<file path="src/rtl/usart_rx_pkg.sv">
// Shared types and helpers for the USART receive control block.
package usart_rx_pkg;

  typedef enum logic [2:0] {
    IDLE,
    START,
    DATA,
    PARITY,
    STOP1,
    STOP2
  } rx_state_t;

  localparam logic [1:0] UPM_NONE = 2'b00;
  localparam logic [1:0] UPM_EVEN = 2'b10;
  localparam logic [1:0] UPM_ODD  = 2'b11;

  // Character size code to number of data bits; unknown codes fall back to 8.
  function automatic logic [3:0] chsz_to_bits(input logic [2:0] chsz);
    logic [3:0] bits;
    case (chsz)
      3'd0:    bits = 4'd5;
      3'd1:    bits = 4'd6;
      3'd2:    bits = 4'd7;
      3'd7:    bits = 4'd9;
      default: bits = 4'd8;
    endcase
    return bits;
  endfunction

endpackage

</file>
<file path="src/rtl/usart_rx_sampler.sv">
// Oversampling sample counter, falling-edge detector and 3-sample majority vote.
module usart_rx_sampler #(
  parameter int OVERSAMPLE = 16
) (
  input  logic clk,
  input  logic rst_n,
  input  logic rx,
  input  logic clear,
  input  logic run,
  output logic fall,
  output logic vote_point,
  output logic bit_value
);

  localparam int CW = $clog2(OVERSAMPLE);
  localparam logic [CW-1:0] CNT_MAX  = CW'(OVERSAMPLE - 1);
  localparam logic [CW-1:0] SAMP0    = CW'(OVERSAMPLE / 2 - 1);
  localparam logic [CW-1:0] SAMP1    = CW'(OVERSAMPLE / 2);
  localparam logic [CW-1:0] VOTE_CNT = CW'(OVERSAMPLE / 2 + 1);

  logic [CW-1:0] cnt;
  logic          prev_rx;
  logic          samp0;
  logic          samp1;

  // Track the previous line level, run the per-bit counter and capture the first two vote samples.
  always_ff @(posedge clk or negedge rst_n) begin
    if (!rst_n) begin
      cnt     <= '0;
      prev_rx <= 1'b1;
      samp0   <= 1'b0;
      samp1   <= 1'b0;
    end else begin
      prev_rx <= rx;
      if (clear)
        cnt <= '0;
      else if (run)
        cnt <= (cnt == CNT_MAX) ? '0 : cnt + 1'b1;
      else
        cnt <= '0;
      if (run && cnt == SAMP0)
        samp0 <= rx;
      if (run && cnt == SAMP1)
        samp1 <= rx;
    end
  end

  // The third sample is the live input at the vote point, so the vote resolves in that cycle.
  always_comb begin
    fall       = prev_rx & ~rx;
    vote_point = run & (cnt == VOTE_CNT);
    bit_value  = (samp0 & samp1) | (samp0 & rx) | (samp1 & rx);
  end

endmodule

</file>
<file path="src/rtl/usart_rx_ctrl.sv">
// USART receive control: frame FSM, bit counter, shift register and held status flags.
module usart_rx_ctrl
  import usart_rx_pkg::*;
#(
  parameter int OVERSAMPLE = 16,
  parameter int DATA_MAX   = 9
) (
  input  logic                i_rxclk,
  input  logic                i_rst_n,
  input  logic                i_rx,
  input  logic                i_rx_en,
  input  logic [2:0]          i_chsz,
  input  logic [1:0]          i_upm,
  input  logic                i_usbs,
  input  logic                i_data_read,
  output logic [DATA_MAX-1:0] o_data,
  output logic                o_rx_valid,
  output logic                o_receive_complete,
  output logic                o_frame_error,
  output logic                o_parity_error,
  output logic                o_data_overrun,
  output logic                o_busy
);

  rx_state_t           state;
  rx_state_t           next_state;
  logic                fall;
  logic                vote;
  logic                bit_val;
  logic                start_ok;
  logic                finish;
  logic                accept;
  logic                exp_par;
  logic                fe_now;
  logic [3:0]          nbits;
  logic [1:0]          upm_lat;
  logic                usbs_lat;
  logic [3:0]          bit_cnt;
  logic [DATA_MAX-1:0] shift_reg;
  logic                fe_acc;
  logic                pe_acc;

  usart_rx_sampler #(
    .OVERSAMPLE(OVERSAMPLE)
  ) u_sampler (
    .clk        (i_rxclk),
    .rst_n      (i_rst_n),
    .rx         (i_rx),
    .clear      (start_ok),
    .run        (state != IDLE),
    .fall       (fall),
    .vote_point (vote),
    .bit_value  (bit_val)
  );

  // State register.
  always_ff @(posedge i_rxclk or negedge i_rst_n) begin
    if (!i_rst_n)
      state <= IDLE;
    else
      state <= next_state;
  end

  // Next-state decode; a finished frame drops straight back to IDLE in its stop-bit vote cycle.
  always_comb begin
    next_state = state;
    finish     = 1'b0;
    if (!i_rx_en) begin
      next_state = IDLE;
    end else begin
      case (state)
        IDLE:   if (fall) next_state = START;
        START:  if (vote) next_state = bit_val ? IDLE : DATA;
        DATA:   if (vote && bit_cnt == nbits - 4'd1)
                  next_state = upm_lat[1] ? PARITY : STOP1;
        PARITY: if (vote) next_state = STOP1;
        STOP1:  if (vote) begin
                  if (usbs_lat) begin
                    next_state = STOP2;
                  end else begin
                    next_state = IDLE;
                    finish     = 1'b1;
                  end
                end
        STOP2:  if (vote) begin
                  next_state = IDLE;
                  finish     = 1'b1;
                end
        default: next_state = IDLE;
      endcase
    end
  end

  // Frame-level helper terms, including the stop bit being voted in the finishing cycle.
  always_comb begin
    start_ok = (state == IDLE) & i_rx_en & fall;
    exp_par  = (^shift_reg) ^ (upm_lat == UPM_ODD);
    fe_now   = fe_acc | (vote & ((state == STOP1) | (state == STOP2)) & ~bit_val);
    accept   = finish & (~o_rx_valid | i_data_read);
  end

  // Latch the frame format on the start edge and assemble data and error state per voted bit.
  always_ff @(posedge i_rxclk or negedge i_rst_n) begin
    if (!i_rst_n) begin
      nbits     <= 4'd0;
      upm_lat   <= UPM_NONE;
      usbs_lat  <= 1'b0;
      bit_cnt   <= 4'd0;
      shift_reg <= '0;
      fe_acc    <= 1'b0;
      pe_acc    <= 1'b0;
    end else if (start_ok) begin
      nbits     <= chsz_to_bits(i_chsz);
      upm_lat   <= (i_upm == UPM_EVEN || i_upm == UPM_ODD) ? i_upm : UPM_NONE;
      usbs_lat  <= i_usbs;
      bit_cnt   <= 4'd0;
      shift_reg <= '0;
      fe_acc    <= 1'b0;
      pe_acc    <= 1'b0;
    end else if (vote && i_rx_en) begin
      case (state)
        DATA: begin
          for (int i = 0; i < DATA_MAX; i++)
            if (bit_cnt == 4'(i))
              shift_reg[i] <= bit_val;
          bit_cnt <= bit_cnt + 4'd1;
        end
        PARITY:       pe_acc <= (bit_val != exp_par);
        STOP1, STOP2: if (!bit_val) fe_acc <= 1'b1;
        default: ;
      endcase
    end
  end

  // Hand a finished frame to software, or flag overrun if the previous word is still unread.
  always_ff @(posedge i_rxclk or negedge i_rst_n) begin
    if (!i_rst_n) begin
      o_data             <= '0;
      o_rx_valid         <= 1'b0;
      o_receive_complete <= 1'b0;
      o_frame_error      <= 1'b0;
      o_parity_error     <= 1'b0;
      o_data_overrun     <= 1'b0;
    end else begin
      o_receive_complete <= 1'b0;
      if (accept) begin
        o_data             <= shift_reg;
        o_rx_valid         <= 1'b1;
        o_frame_error      <= fe_now;
        o_parity_error     <= pe_acc;
        o_receive_complete <= 1'b1;
        if (i_data_read)
          o_data_overrun <= 1'b0;
      end else if (finish) begin
        o_data_overrun <= 1'b1;
      end else if (i_data_read) begin
        o_rx_valid     <= 1'b0;
        o_frame_error  <= 1'b0;
        o_parity_error <= 1'b0;
        o_data_overrun <= 1'b0;
      end
    end
  end

  assign o_busy = (state != IDLE);

endmodule

</file>
<file path="config.mk">
export PLATFORM = ihp-sg13g2
export DESIGN_NAME = usart_rx_ctrl
export DESIGN_NICKNAME = d
export VERILOG_FILES = /design/src/rtl/usart_rx_pkg.sv /design/src/rtl/usart_rx_sampler.sv /design/src/rtl/usart_rx_ctrl.sv
export SDC_FILE = /design/constraint.sdc
export NUM_CORES = 1
export LEC_CHECK = 0
export BUFFER_PORTS_ARGS = -buffer_cell sg13g2_buf_4
export CAP_MARGIN = 20
export CORE_ASPECT_RATIO = 0.7
export CORE_UTILIZATION = 55
export CTS_CLUSTER_DIAMETER = 60
export DETAILED_ROUTE_END_ITERATION = 10
export PLACE_DENSITY_LB_ADDON = 0.08
export RECOVER_POWER = 25
export REMOVE_ABC_BUFFERS = 1
export SYNTH_ARGS = -nofsm -noshare
export SYNTH_HDL_FRONTEND = slang
export SYNTH_SLANG_ARGS = --single-unit
</file>
<file path="constraint.sdc">
create_clock -name i_rxclk -period 1.5 [get_ports i_rxclk]
set_input_delay 0.375 -clock i_rxclk [delete_from_list [all_inputs] [get_ports i_rxclk]]
set_output_delay 0.375 -clock i_rxclk [all_outputs]
set_load 0.02 [all_outputs]
</file>
==> flow_metrics.env, run 1 <==
export IMPL_vias_per_cell=6.10
export IMPL_required_ps=1620
export IMPL_grt_usage=0.0640
export IMPL_syn_area_per_cell_um2=18.5
export IMPL_ir_drop_mv=4.31
export IMPL_hold_buffers=0
export IMPL_cts_root_buf="buf_4"
export IMPL_hold_viol=0
export IMPL_drv_fanout=0
export IMPL_crit_buf_inv=2
export IMPL_cap_violations=0
export IMPL_grt_pass1_vias=1775
export IMPL_clk_latency_ps=240
export IMPL_drv_slew=0
export IMPL_start_kind="flop"
export IMPL_critPathMaxFanout=8
export IMPL_slowest_stage="and3_1"
export IMPL_status="complete, no violations"
export IMPL_globalplace_congestion=0.463
export IMPL_start_util=0.565
export IMPL_startpoint="state[1]$_DFFE_PN0P_"
export IMPL_cp_slowest_stage_delay_ps=310
export IMPL_synth_area_leader_cell="dfrbpq_1"
export IMPL_cts_buffer_depth=2
export IMPL_ys_warn_count=1
export IMPL_final_util=0.642
export IMPL_syn_inst=229
export IMPL_row_count=19
export IMPL_ys_top_cells_by_area="dfrbpq_1 53%, mux2_1 9.8%, xnor2_1 4.4%"
export IMPL_area_delta_synth_final_pct=13.6
export IMPL_cp_cell_sequence="nor3_2 > buf_1 > and3_1 > buf_1 > nor2_1"
export IMPL_synth_distinct_cells=31
export IMPL_drcViolationCount=0
export IMPL_synth_seq_cells=46
export IMPL_fin_crit_sh=0.887
export IMPL_grt_setup_unrepaired="no"
export IMPL_antenna_cells=0
export IMPL_syn_area_um2=4250
export IMPL_n_tap_cell=0
export IMPL_cts_tree="built"
export IMPL_layout_drive_gt1_share=0.152
export IMPL_p_total_w=0.00244
export IMPL_io_buffers=25
export IMPL_grt_max_degree=9
export IMPL_fp_dieW_um=140
export IMPL_cts_sinks=46
export IMPL_drt_pass1_iterations=4
export IMPL_wire_per_inst_um=23.5
export IMPL_setup_viol=0
export IMPL_htree_levels=3
export IMPL_antenna_found_initial=0
export IMPL_core_um2=7520
export IMPL_setup_tns_ps=0
export IMPL_crit_path_frequent_cell="buf_1"
export IMPL_dieArea_um2=15200
export IMPL_hold_path_class="primary input to flop"
export IMPL_critPathCaptureType="flop"
export IMPL_layout_nets=288
export IMPL_tightestPinTransition_ps=235
export IMPL_r2r_start="state[1]$_DFFE_PN0P_"
export IMPL_total_leakage_power_nw=193
export IMPL_slew_headroom=0.906
export IMPL_drt_wl_total_um=6510
export IMPL_period_minus_slack_ps=1330
export IMPL_path_class="flop to flop"
export IMPL_io_pins=26
export IMPL_max_freq_mhz=752
export IMPL_ys_seq_area_frac=0.531
export IMPL_vias=1689
export IMPL_dieHeight_um=109
export IMPL_drtAntennaViolNets=0
export IMPL_netlist_area_leader_share=0.531
export IMPL_holdWs_ps=274
export IMPL_crit_arrival_ps=1450
export IMPL_skew_ps=2.25
export IMPL_cpLargestDelayFamily="simple AND/OR/NAND/NOR gates"
export IMPL_grt_pass1_wl_um=11000
export IMPL_grt_overflow=0
export IMPL_power_density_nw_per_um2=505
export IMPL_numCtsBuffers=9
export IMPL_dr_first_iter_drc_count=97
export IMPL_hold_start="i_data_read"
export IMPL_clkTransAtPathRegs_ps=50
export IMPL_place_hpwl_um=4980
## routing by layer
| metal | track usage | wire length (µm) |
|---|---|---|
| Metal2 | 0.155 | 3420 |
| Metal3 | 0.106 | 3030 |
| Metal4 | 0 | 63 |
| Metal5 | 0 | 0 |
## final cells by class
class                   instances  area (µm²)
clock inverters                 2        10.9
inverters                      10        59.9
multi-input cells             163        1840
fillers                       386        2690
clock buffers                   9         131
flip-flops and latches         46        2250
repair buffers                 47         533
## worst reg2reg max path: cells and delay by family (launching register included)
| family | cells | stage delay [ps] |
|---|---|---|
| buffers and inverters | 2 | 380 |
| and+or+nand+nor | 3 | 590 |
| DFF | 1 | 250 |
## metrics by stage
step / setup slack, ps / std cells / instance area [µm²]
2_1_floorplan: 85.0 / 219 / 4150
3_3_place_gp: 94.7 / 266 / 4700
3_5_place_dp: 86.9 / 266 / 4700
4_1_cts: 152 / 277 / 4840
5_1_grt: 54.8 / 277 / 4830
6_report: 170 / 277 / 4830
## synth_stat cells
master	instances
and2_1	10
buf_4	3
nor4_2	1
xor2_1	7
o21ai_1	13
nand4_1	10
nand3b_1	4
nor3_2	1
nand2_1	10
nand2b_1	8
a221oi_1	2
a22oi_1	1
a21o_1	2
a21oi_1	10
xnor2_1	13
inv_1	9
and3_1	1
or3_2	1
nand3_1	14
nor3_1	3
and3_2	1
nor2_1	20
buf_2	3
or3_1	1
inv_4	1
buf_1	4
nor4_1	1
dfrbpq_1	46
nand2_2	1
mux2_1	23
nor2b_1	5
## logic make-up (layout without fill, tap and decap cells)
kind of cell              after synthesis  after routing  synth area share
AOI/OAI and AO/OA                      28             28            0.0645
xor gates and xnor gates               20             20            0.0683
buffers and inverters                  20             68            0.0376
DFF                                    46             46             0.531
muxes                                  23             23            0.0982
and+or+nand+nor                        92             92             0.201
## path summary, 6_finish.rpt
path | depth (start not counted) | slack [ps] | endpoint
min reg2reg | 2 | 290 | o_data_overrun$_DFF_PN0_
max reg2reg | 5 | 170 | bit_cnt[2]$_DFFE_PN0P_
max in group asynchronous | 3 | 570 | u_sampler.samp0$_DFFE_PN0P_
min in group asynchronous | 1 | 460 | shift_reg[4]$_DFFE_PN0P_
min | 2 | 270 | o_data_overrun$_DFF_PN0_
max | 5 | 170 | bit_cnt[2]$_DFFE_PN0P_
## cell usage in the layout (no fill, tap or decap), types with 10 or more instances in the layout
| master | instances |
|---|---|
| nor2_1 | 19 |
| o21ai_1 | 13 |
| inv_1 | 11 |
| buf_1 | 21 |
| xnor2_1 | 13 |
| and2_1 | 10 |
| dfrbpq_1 | 46 |
| nand2_1 | 10 |
| buf_4 | 33 |
| nand3_1 | 14 |
| nand4_1 | 10 |
| a21oi_1 | 10 |
| mux2_1 | 23 |
## timing repair
item / in CTS / in global routing
resized for setup: 0 / 2
setup buffers: 0 / 0
setup endpoints to repair: 0 / 3
## power by group
part,switching [W],internal [W]
registers,0.0000369,0.00172
logic,0.0000902,0.0000948
clock network,0.000266,0.000224
total,0.000393,0.00204
No activity file was read; power rests on OpenSTA's default activity.
==> run 2, diff against run 1 <==
--- a/config.mk
+++ b/config.mk
@@ -11,6 +11,7 @@
 export CORE_UTILIZATION = 55
 export CTS_CLUSTER_DIAMETER = 60
 export DETAILED_ROUTE_END_ITERATION = 10
+export GPL_TIMING_DRIVEN = 0
 export PLACE_DENSITY_LB_ADDON = 0.08
 export RECOVER_POWER = 25
 export REMOVE_ABC_BUFFERS = 1
==> run 2 against run 1 <==
Compared with the run above: worst hold slack improved by 7.7 ps; non-clock buffer count increased by 9; die area unchanged; maximum frequency decreased by 4.2%; sequential share of layout area decreased by 0.60 points; critical path depth increased by 1; total power increased by 0.62%; global-route usage increased by 0.11 points; flip-flop and latch count unchanged; via count increased by 1.9%; routed wire length increased by 4.8%; critical endpoint is now nbits[2]$_DFFE_PN0P_; largest power group unchanged.
==> flow_metrics.env, run 2 (synthesis results as in run 1) <==
export IMPL_status="complete, no violations"
export IMPL_io_pins=26
export IMPL_critPathMaxFanout=8
export IMPL_crit_arrival_ps=1510
export IMPL_r2r_start="state[1]$_DFFE_PN0P_"
export IMPL_reg2reg_to="nbits[2]$_DFFE_PN0P_"
export IMPL_area_delta_synth_final_pct=15.4
export IMPL_cp_slowest_stage_delay_ps=220
export IMPL_numCtsBuffers=9
export IMPL_holdWs_ps=282
export IMPL_cts_tree="built"
export IMPL_clk_latency_ps=230
export IMPL_final_util=0.652
export IMPL_hold_start="i_data_read"
export IMPL_grt_pass1_vias=1770
export IMPL_cp_cell_sequence="nor3_1 > buf_4 > and3_1 > buf_1 > buf_1 > mux2_1"
export IMPL_required_ps=1620
export IMPL_grt_setup_unrepaired="no"
export IMPL_drcViolationCount=0
export IMPL_period_minus_slack_ps=1390
export IMPL_power_share_clock=0.201
export IMPL_vias=1721
export IMPL_dr_first_iter_drc_count=132
export IMPL_row_count=19
export IMPL_p_sw_frac=0.163
export IMPL_layout_nets=297
export IMPL_n_tap_cell=0
export IMPL_setup_slack_ps=111
export IMPL_startpoint="state[1]$_DFFE_PN0P_"
export IMPL_ff2ff_setup_slack_ps=110
export IMPL_grt_max_degree=9
export IMPL_slew_headroom=0.870
export IMPL_grt_pass1_wl_um=11200
export IMPL_cts_sinks=46
export IMPL_rr_worst_depth=6
export IMPL_crit_path_frequent_cell="buf_1"
export IMPL_cap_violations=0
export IMPL_grt_usage=0.0651
export IMPL_min_path_cells=2
export IMPL_grt_overflow=0
export IMPL_ir_drop_mv=5.39
export IMPL_globalplace_congestion=0.456
export IMPL_place_hpwl_um=5020
export IMPL_switchingPower_w=0.000401
export IMPL_layout_drive_gt1_share=0.168
export IMPL_hold_path_class="primary input to flop"
export IMPL_path_class="flop to flop"
export IMPL_clkTransAtPathRegs_ps=40
export IMPL_skew_ps=3.54
export IMPL_critPathCaptureType="flop"
export IMPL_hold_viol=0
export IMPL_start_kind="flop"
export IMPL_drv_slew=0
export IMPL_tightestPinTransition_ps=326
export IMPL_pre_cts_ws_ps=-396
export IMPL_p_total_w=0.00245
export IMPL_fp_dieW_um=140
export IMPL_hold_buffers=0
export IMPL_layout_common_cells="43 x dfrbpq_1, 34 x buf_4, 25 x buf_1"
export IMPL_fin_crit_sh=0.926
export IMPL_final_common_cell="dfrbpq_1"
export IMPL_dieHeight_um=109
export IMPL_core_um2=7520
export IMPL_pwr_share_seq=0.718
export IMPL_dieArea_um2=15200
export IMPL_slowest_stage="dfrbpq_2"
export IMPL_setup_viol=0
export IMPL_antenna_found_initial=0
export IMPL_drt_wl_total_um=6820
export IMPL_start_util=0.565
export IMPL_vias_per_cell=6.02
export IMPL_htree_levels=3
export IMPL_cts_buffer_depth=2
export IMPL_final_cells=286
export IMPL_drv_fanout=0
export IMPL_wire_per_inst_um=23.9
export IMPL_cts_root_buf="buf_4"
export IMPL_hold_end="o_data_overrun$_DFF_PN0_"
export IMPL_total_leakage_power_nw=191
export IMPL_max_freq_mhz=720
export IMPL_drt_pass1_iterations=4
export IMPL_drtAntennaViolNets=0
export IMPL_power_density_nw_per_um2=500
export IMPL_antenna_cells=0
export IMPL_io_buffers=25
export IMPL_p_int_w=0.00205
export IMPL_placedCellCount=265
export IMPL_p_comb_frac=0.081
-- run 2: worst max path at each step --
stage	endpoint	slack, ps	depth (start not counted)
2_1_floorplan	o_data[0]$_DFFE_PN0P_	80	5
3_3_place_gp	o_data[0]$_DFFE_PN0P_	-290	6
3_5_place_dp	shift_reg[7]$_DFFE_PN0P_	-400	9
4_1_cts	shift_reg[3]$_DFFE_PN0P_	20	9
5_1_grt	shift_reg[3]$_DFFE_PN0P_	20	9
6_report	nbits[2]$_DFFE_PN0P_	110	6
-- run 2: layout make-up --
type,instances,area (µm²)
Timing Repair Buffer,56,613
Sequential cell,46,2260
Clock buffer,9,131
Clock inverter,2,10.9
Multi-Input combinational cell,163,1830
Fill cell,370,2610
Inverter,10,59.9
-- run 2: per-stage QoR --
stage | cell area (µm²) | TNS [ps]
2_1_floorplan | 4150 | 0
3_3_place_gp | 4510 | -5710
3_5_place_dp | 4660 | -3390
4_1_cts | 4830 | 0
5_1_grt | 4900 | 0
6_report | 4900 | 0
-- run 2: power groups by stage --
stage | registers (W) | logic, W | clock network, W
after floorplan | 0.00177 | 0.000120 | 0
after CTS | 0.00176 | 0.000193 | 0.000497
final | 0.00176 | 0.000199 | 0.000492
after global routing | 0.00177 | 0.000221 | 0.000547
after detailed placement | 0.00178 | 0.000190 | 0
after global placement | 0.00178 | 0.000175 | 0
-- run 2: what timing repair did --
item,CTS,global route
gates resized for setup,6,8
setup endpoints to repair,21,17
pin swaps,2,3
setup buffers,2,8
-- run 2: routing by layer --
metal,wire length [µm],global-route usage
Metal5,0,0
Metal3,3020,0.103
Metal2,3740,0.165
Metal4,60,0
-- run 2: worst max-delay path: cells and delay by family (launching register included) --
kind	cells	cell delay, ps
buffers and inverters	3	550
AND/OR/NAND/NOR	2	310
flip-flops	1	220
multiplexers	1	200
==> run 3, diff against run 2 <==
--- a/config.mk
+++ b/config.mk
@@ -12,6 +12,7 @@
 export CTS_CLUSTER_DIAMETER = 60
 export DETAILED_ROUTE_END_ITERATION = 10
 export GPL_TIMING_DRIVEN = 0
+export MAX_ROUTING_LAYER = Metal4
 export PLACE_DENSITY_LB_ADDON = 0.08
 export RECOVER_POWER = 25
 export REMOVE_ABC_BUFFERS = 1
==> run 3 against run 2 <==
Compared with the run above: critical path depth grew 4; register-to-register slack about the same; routed wire length grew 0.62%; via count rose by 0.87%; sequential share of layout area is the same; die area unchanged; flip-flop and latch count unchanged; first-iteration DRC count increased by 23%; global-route usage up 2.5 points.
==> flow_metrics.env, run 3 (synthesis results as in run 1) <==
export IMPL_htree_levels=3
export IMPL_drcViolationCount=0
export IMPL_layout_common_cells="43 x dfrbpq_1, 34 x buf_4, 25 x buf_1"
export IMPL_holdWs_ps=282
export IMPL_cts_sinks=46
export IMPL_antenna_found_initial=0
export IMPL_grt_max_degree=9
export IMPL_cts_root_buf="buf_4"
export IMPL_wl_metal4_um=47
export IMPL_fp_dieW_um=140
export IMPL_cts_tree="built"
export IMPL_critPathMaxFanout=8
export IMPL_critPathCaptureType="flop"
export IMPL_ir_drop_mv=5.38
export IMPL_max_freq_mhz=721
export IMPL_io_buffers=25
export IMPL_vias=1736
export IMPL_hold_path_class="primary input to flop"
export IMPL_fin_area_um2=4900
export IMPL_core_um2=7520
export IMPL_status="complete, no violations"
export IMPL_wl_metal3_um=3120
export IMPL_slew_headroom=0.864
export IMPL_setup_tns_ps=0
export IMPL_wire_per_inst_um=24.0
export IMPL_area_delta_synth_final_pct=15.4
export IMPL_antenna_cells=0
export IMPL_globalplace_congestion=0.560
export IMPL_drt_wl_total_um=6870
export IMPL_cap_violations=0
export IMPL_io_pins=26
export IMPL_grt_usage=0.0901
export IMPL_drt_pass1_iterations=4
export IMPL_vias_per_cell=6.07
export IMPL_crit_arrival_ps=1500
export IMPL_clk_latency_ps=230
export IMPL_total_leakage_power_nw=191
export IMPL_setup_viol=0
export IMPL_drv_fanout=0
export IMPL_grt_pass1_vias=1791
export IMPL_layout_drive_gt1_share=0.168
export IMPL_required_ps=1610
export IMPL_post_dp_cell_area_um2=4660
export IMPL_hold_viol=0
export IMPL_period_minus_slack_ps=1390
export IMPL_grt_pass1_wl_um=11200
export IMPL_grt_overflow=0
export IMPL_tightestPinTransition_ps=341
export IMPL_dr_first_iter_drc_count=162
export IMPL_path_class="primary input to flop"
export IMPL_cts_buffer_depth=2
export IMPL_start_util=0.565
export IMPL_numCtsBuffers=9
export IMPL_skew_ps=3.35
export IMPL_dieArea_um2=15200
export IMPL_layout_nets=297
export IMPL_fin_crit_sh=0.924
export IMPL_drt_metal2_wl_um=3690
export IMPL_grt_setup_unrepaired="no"
export IMPL_clkTransAtPathRegs_ps=50
export IMPL_n_tap_cell=0
export IMPL_drv_slew=0
export IMPL_drtAntennaViolNets=0
export IMPL_final_common_cell="dfrbpq_1"
export IMPL_power_density_nw_per_um2=501
export IMPL_p_total_w=0.00245
export IMPL_dieHeight_um=109
export IMPL_place_hpwl_um=5020
export IMPL_row_count=19
export IMPL_start_kind="primary input"
-- run 3: cell counts in the layout (fill, tap and decap cells not counted) --
No cell type changed its count.
-- run 3: critical path, stage by stage --
cell      delay (ps)
buf_4             80
buf_4            110
nand2_1           70
nor4_2           190
buf_2            150
buf_8             90
nand4_1          120
buf_2            130
nand3b_1         100
a21oi_1           90
-- run 3: timing repair --
item                                    4_1_cts  5_1_grt
pin swaps                                     2        2
endpoints found under the setup margin       21       17
resized for setup                             6        8
cloned                                        0        0
setup buffers                                 2        8
hold endpoints to repair                      0        0
hold buffers                                  0        0
-- run 3: final cells by class --
cell class	count	area [µm²]
flip-flops and latches	46	2260
fillers	370	2610
multi-input cells	163	1830
repair buffers	56	613
clock inverters	2	10.9
inverters	10	59.9
clock buffers	9	131
-- run 3: power breakdown --
part,switching (W),total (W),internal (W)
Clock,0.000269,0.000494,0.000225
Sequential,0.0000355,0.00176,0.00173
Combinational,0.0000980,0.000199,0.000101
Total,0.000403,0.00245,0.00205
-- run 3: per-stage QoR --
step,instances,setup slack (ps),utilization
4_1_cts,278,23.3,0.643
2_1_floorplan,219,85.0,-
5_1_grt,286,8.80,0.652
3_5_place_dp,265,-396,0.620
6_report,286,114,0.652
3_3_place_gp,244,-289,0.600
-- run 3: final timing paths --
path / from / end / slack, ps / cells after the start
min in group asynchronous: i_rst_n / u_sampler.samp1$_DFFE_PN0P_ / 480 / 2
worst min-delay path: i_data_read / o_data_overrun$_DFF_PN0_ / 280 / 2
max in group asynchronous: i_rst_n / nbits[3]$_DFFE_PN0P_ / 710 / 3
worst max-delay path: i_rx_en / shift_reg[3]$_DFFE_PN0P_ / 110 / 10
worst max register to register: state[1]$_DFFE_PN0P_ / nbits[2]$_DFFE_PN0P_ / 120 / 6
worst min register to register: o_data_overrun$_DFF_PN0_ / o_data_overrun$_DFF_PN0_ / 300 / 2
-- run 3: per-layer routing --
layer   global-route usage  vias to the layer above  share of wire
Metal1                   -                      942              -
Metal2               0.163                      782           0.54
Metal3               0.103                       12           0.46
Metal4                   0                        0         0.0068
Metal5                   -                        -              0
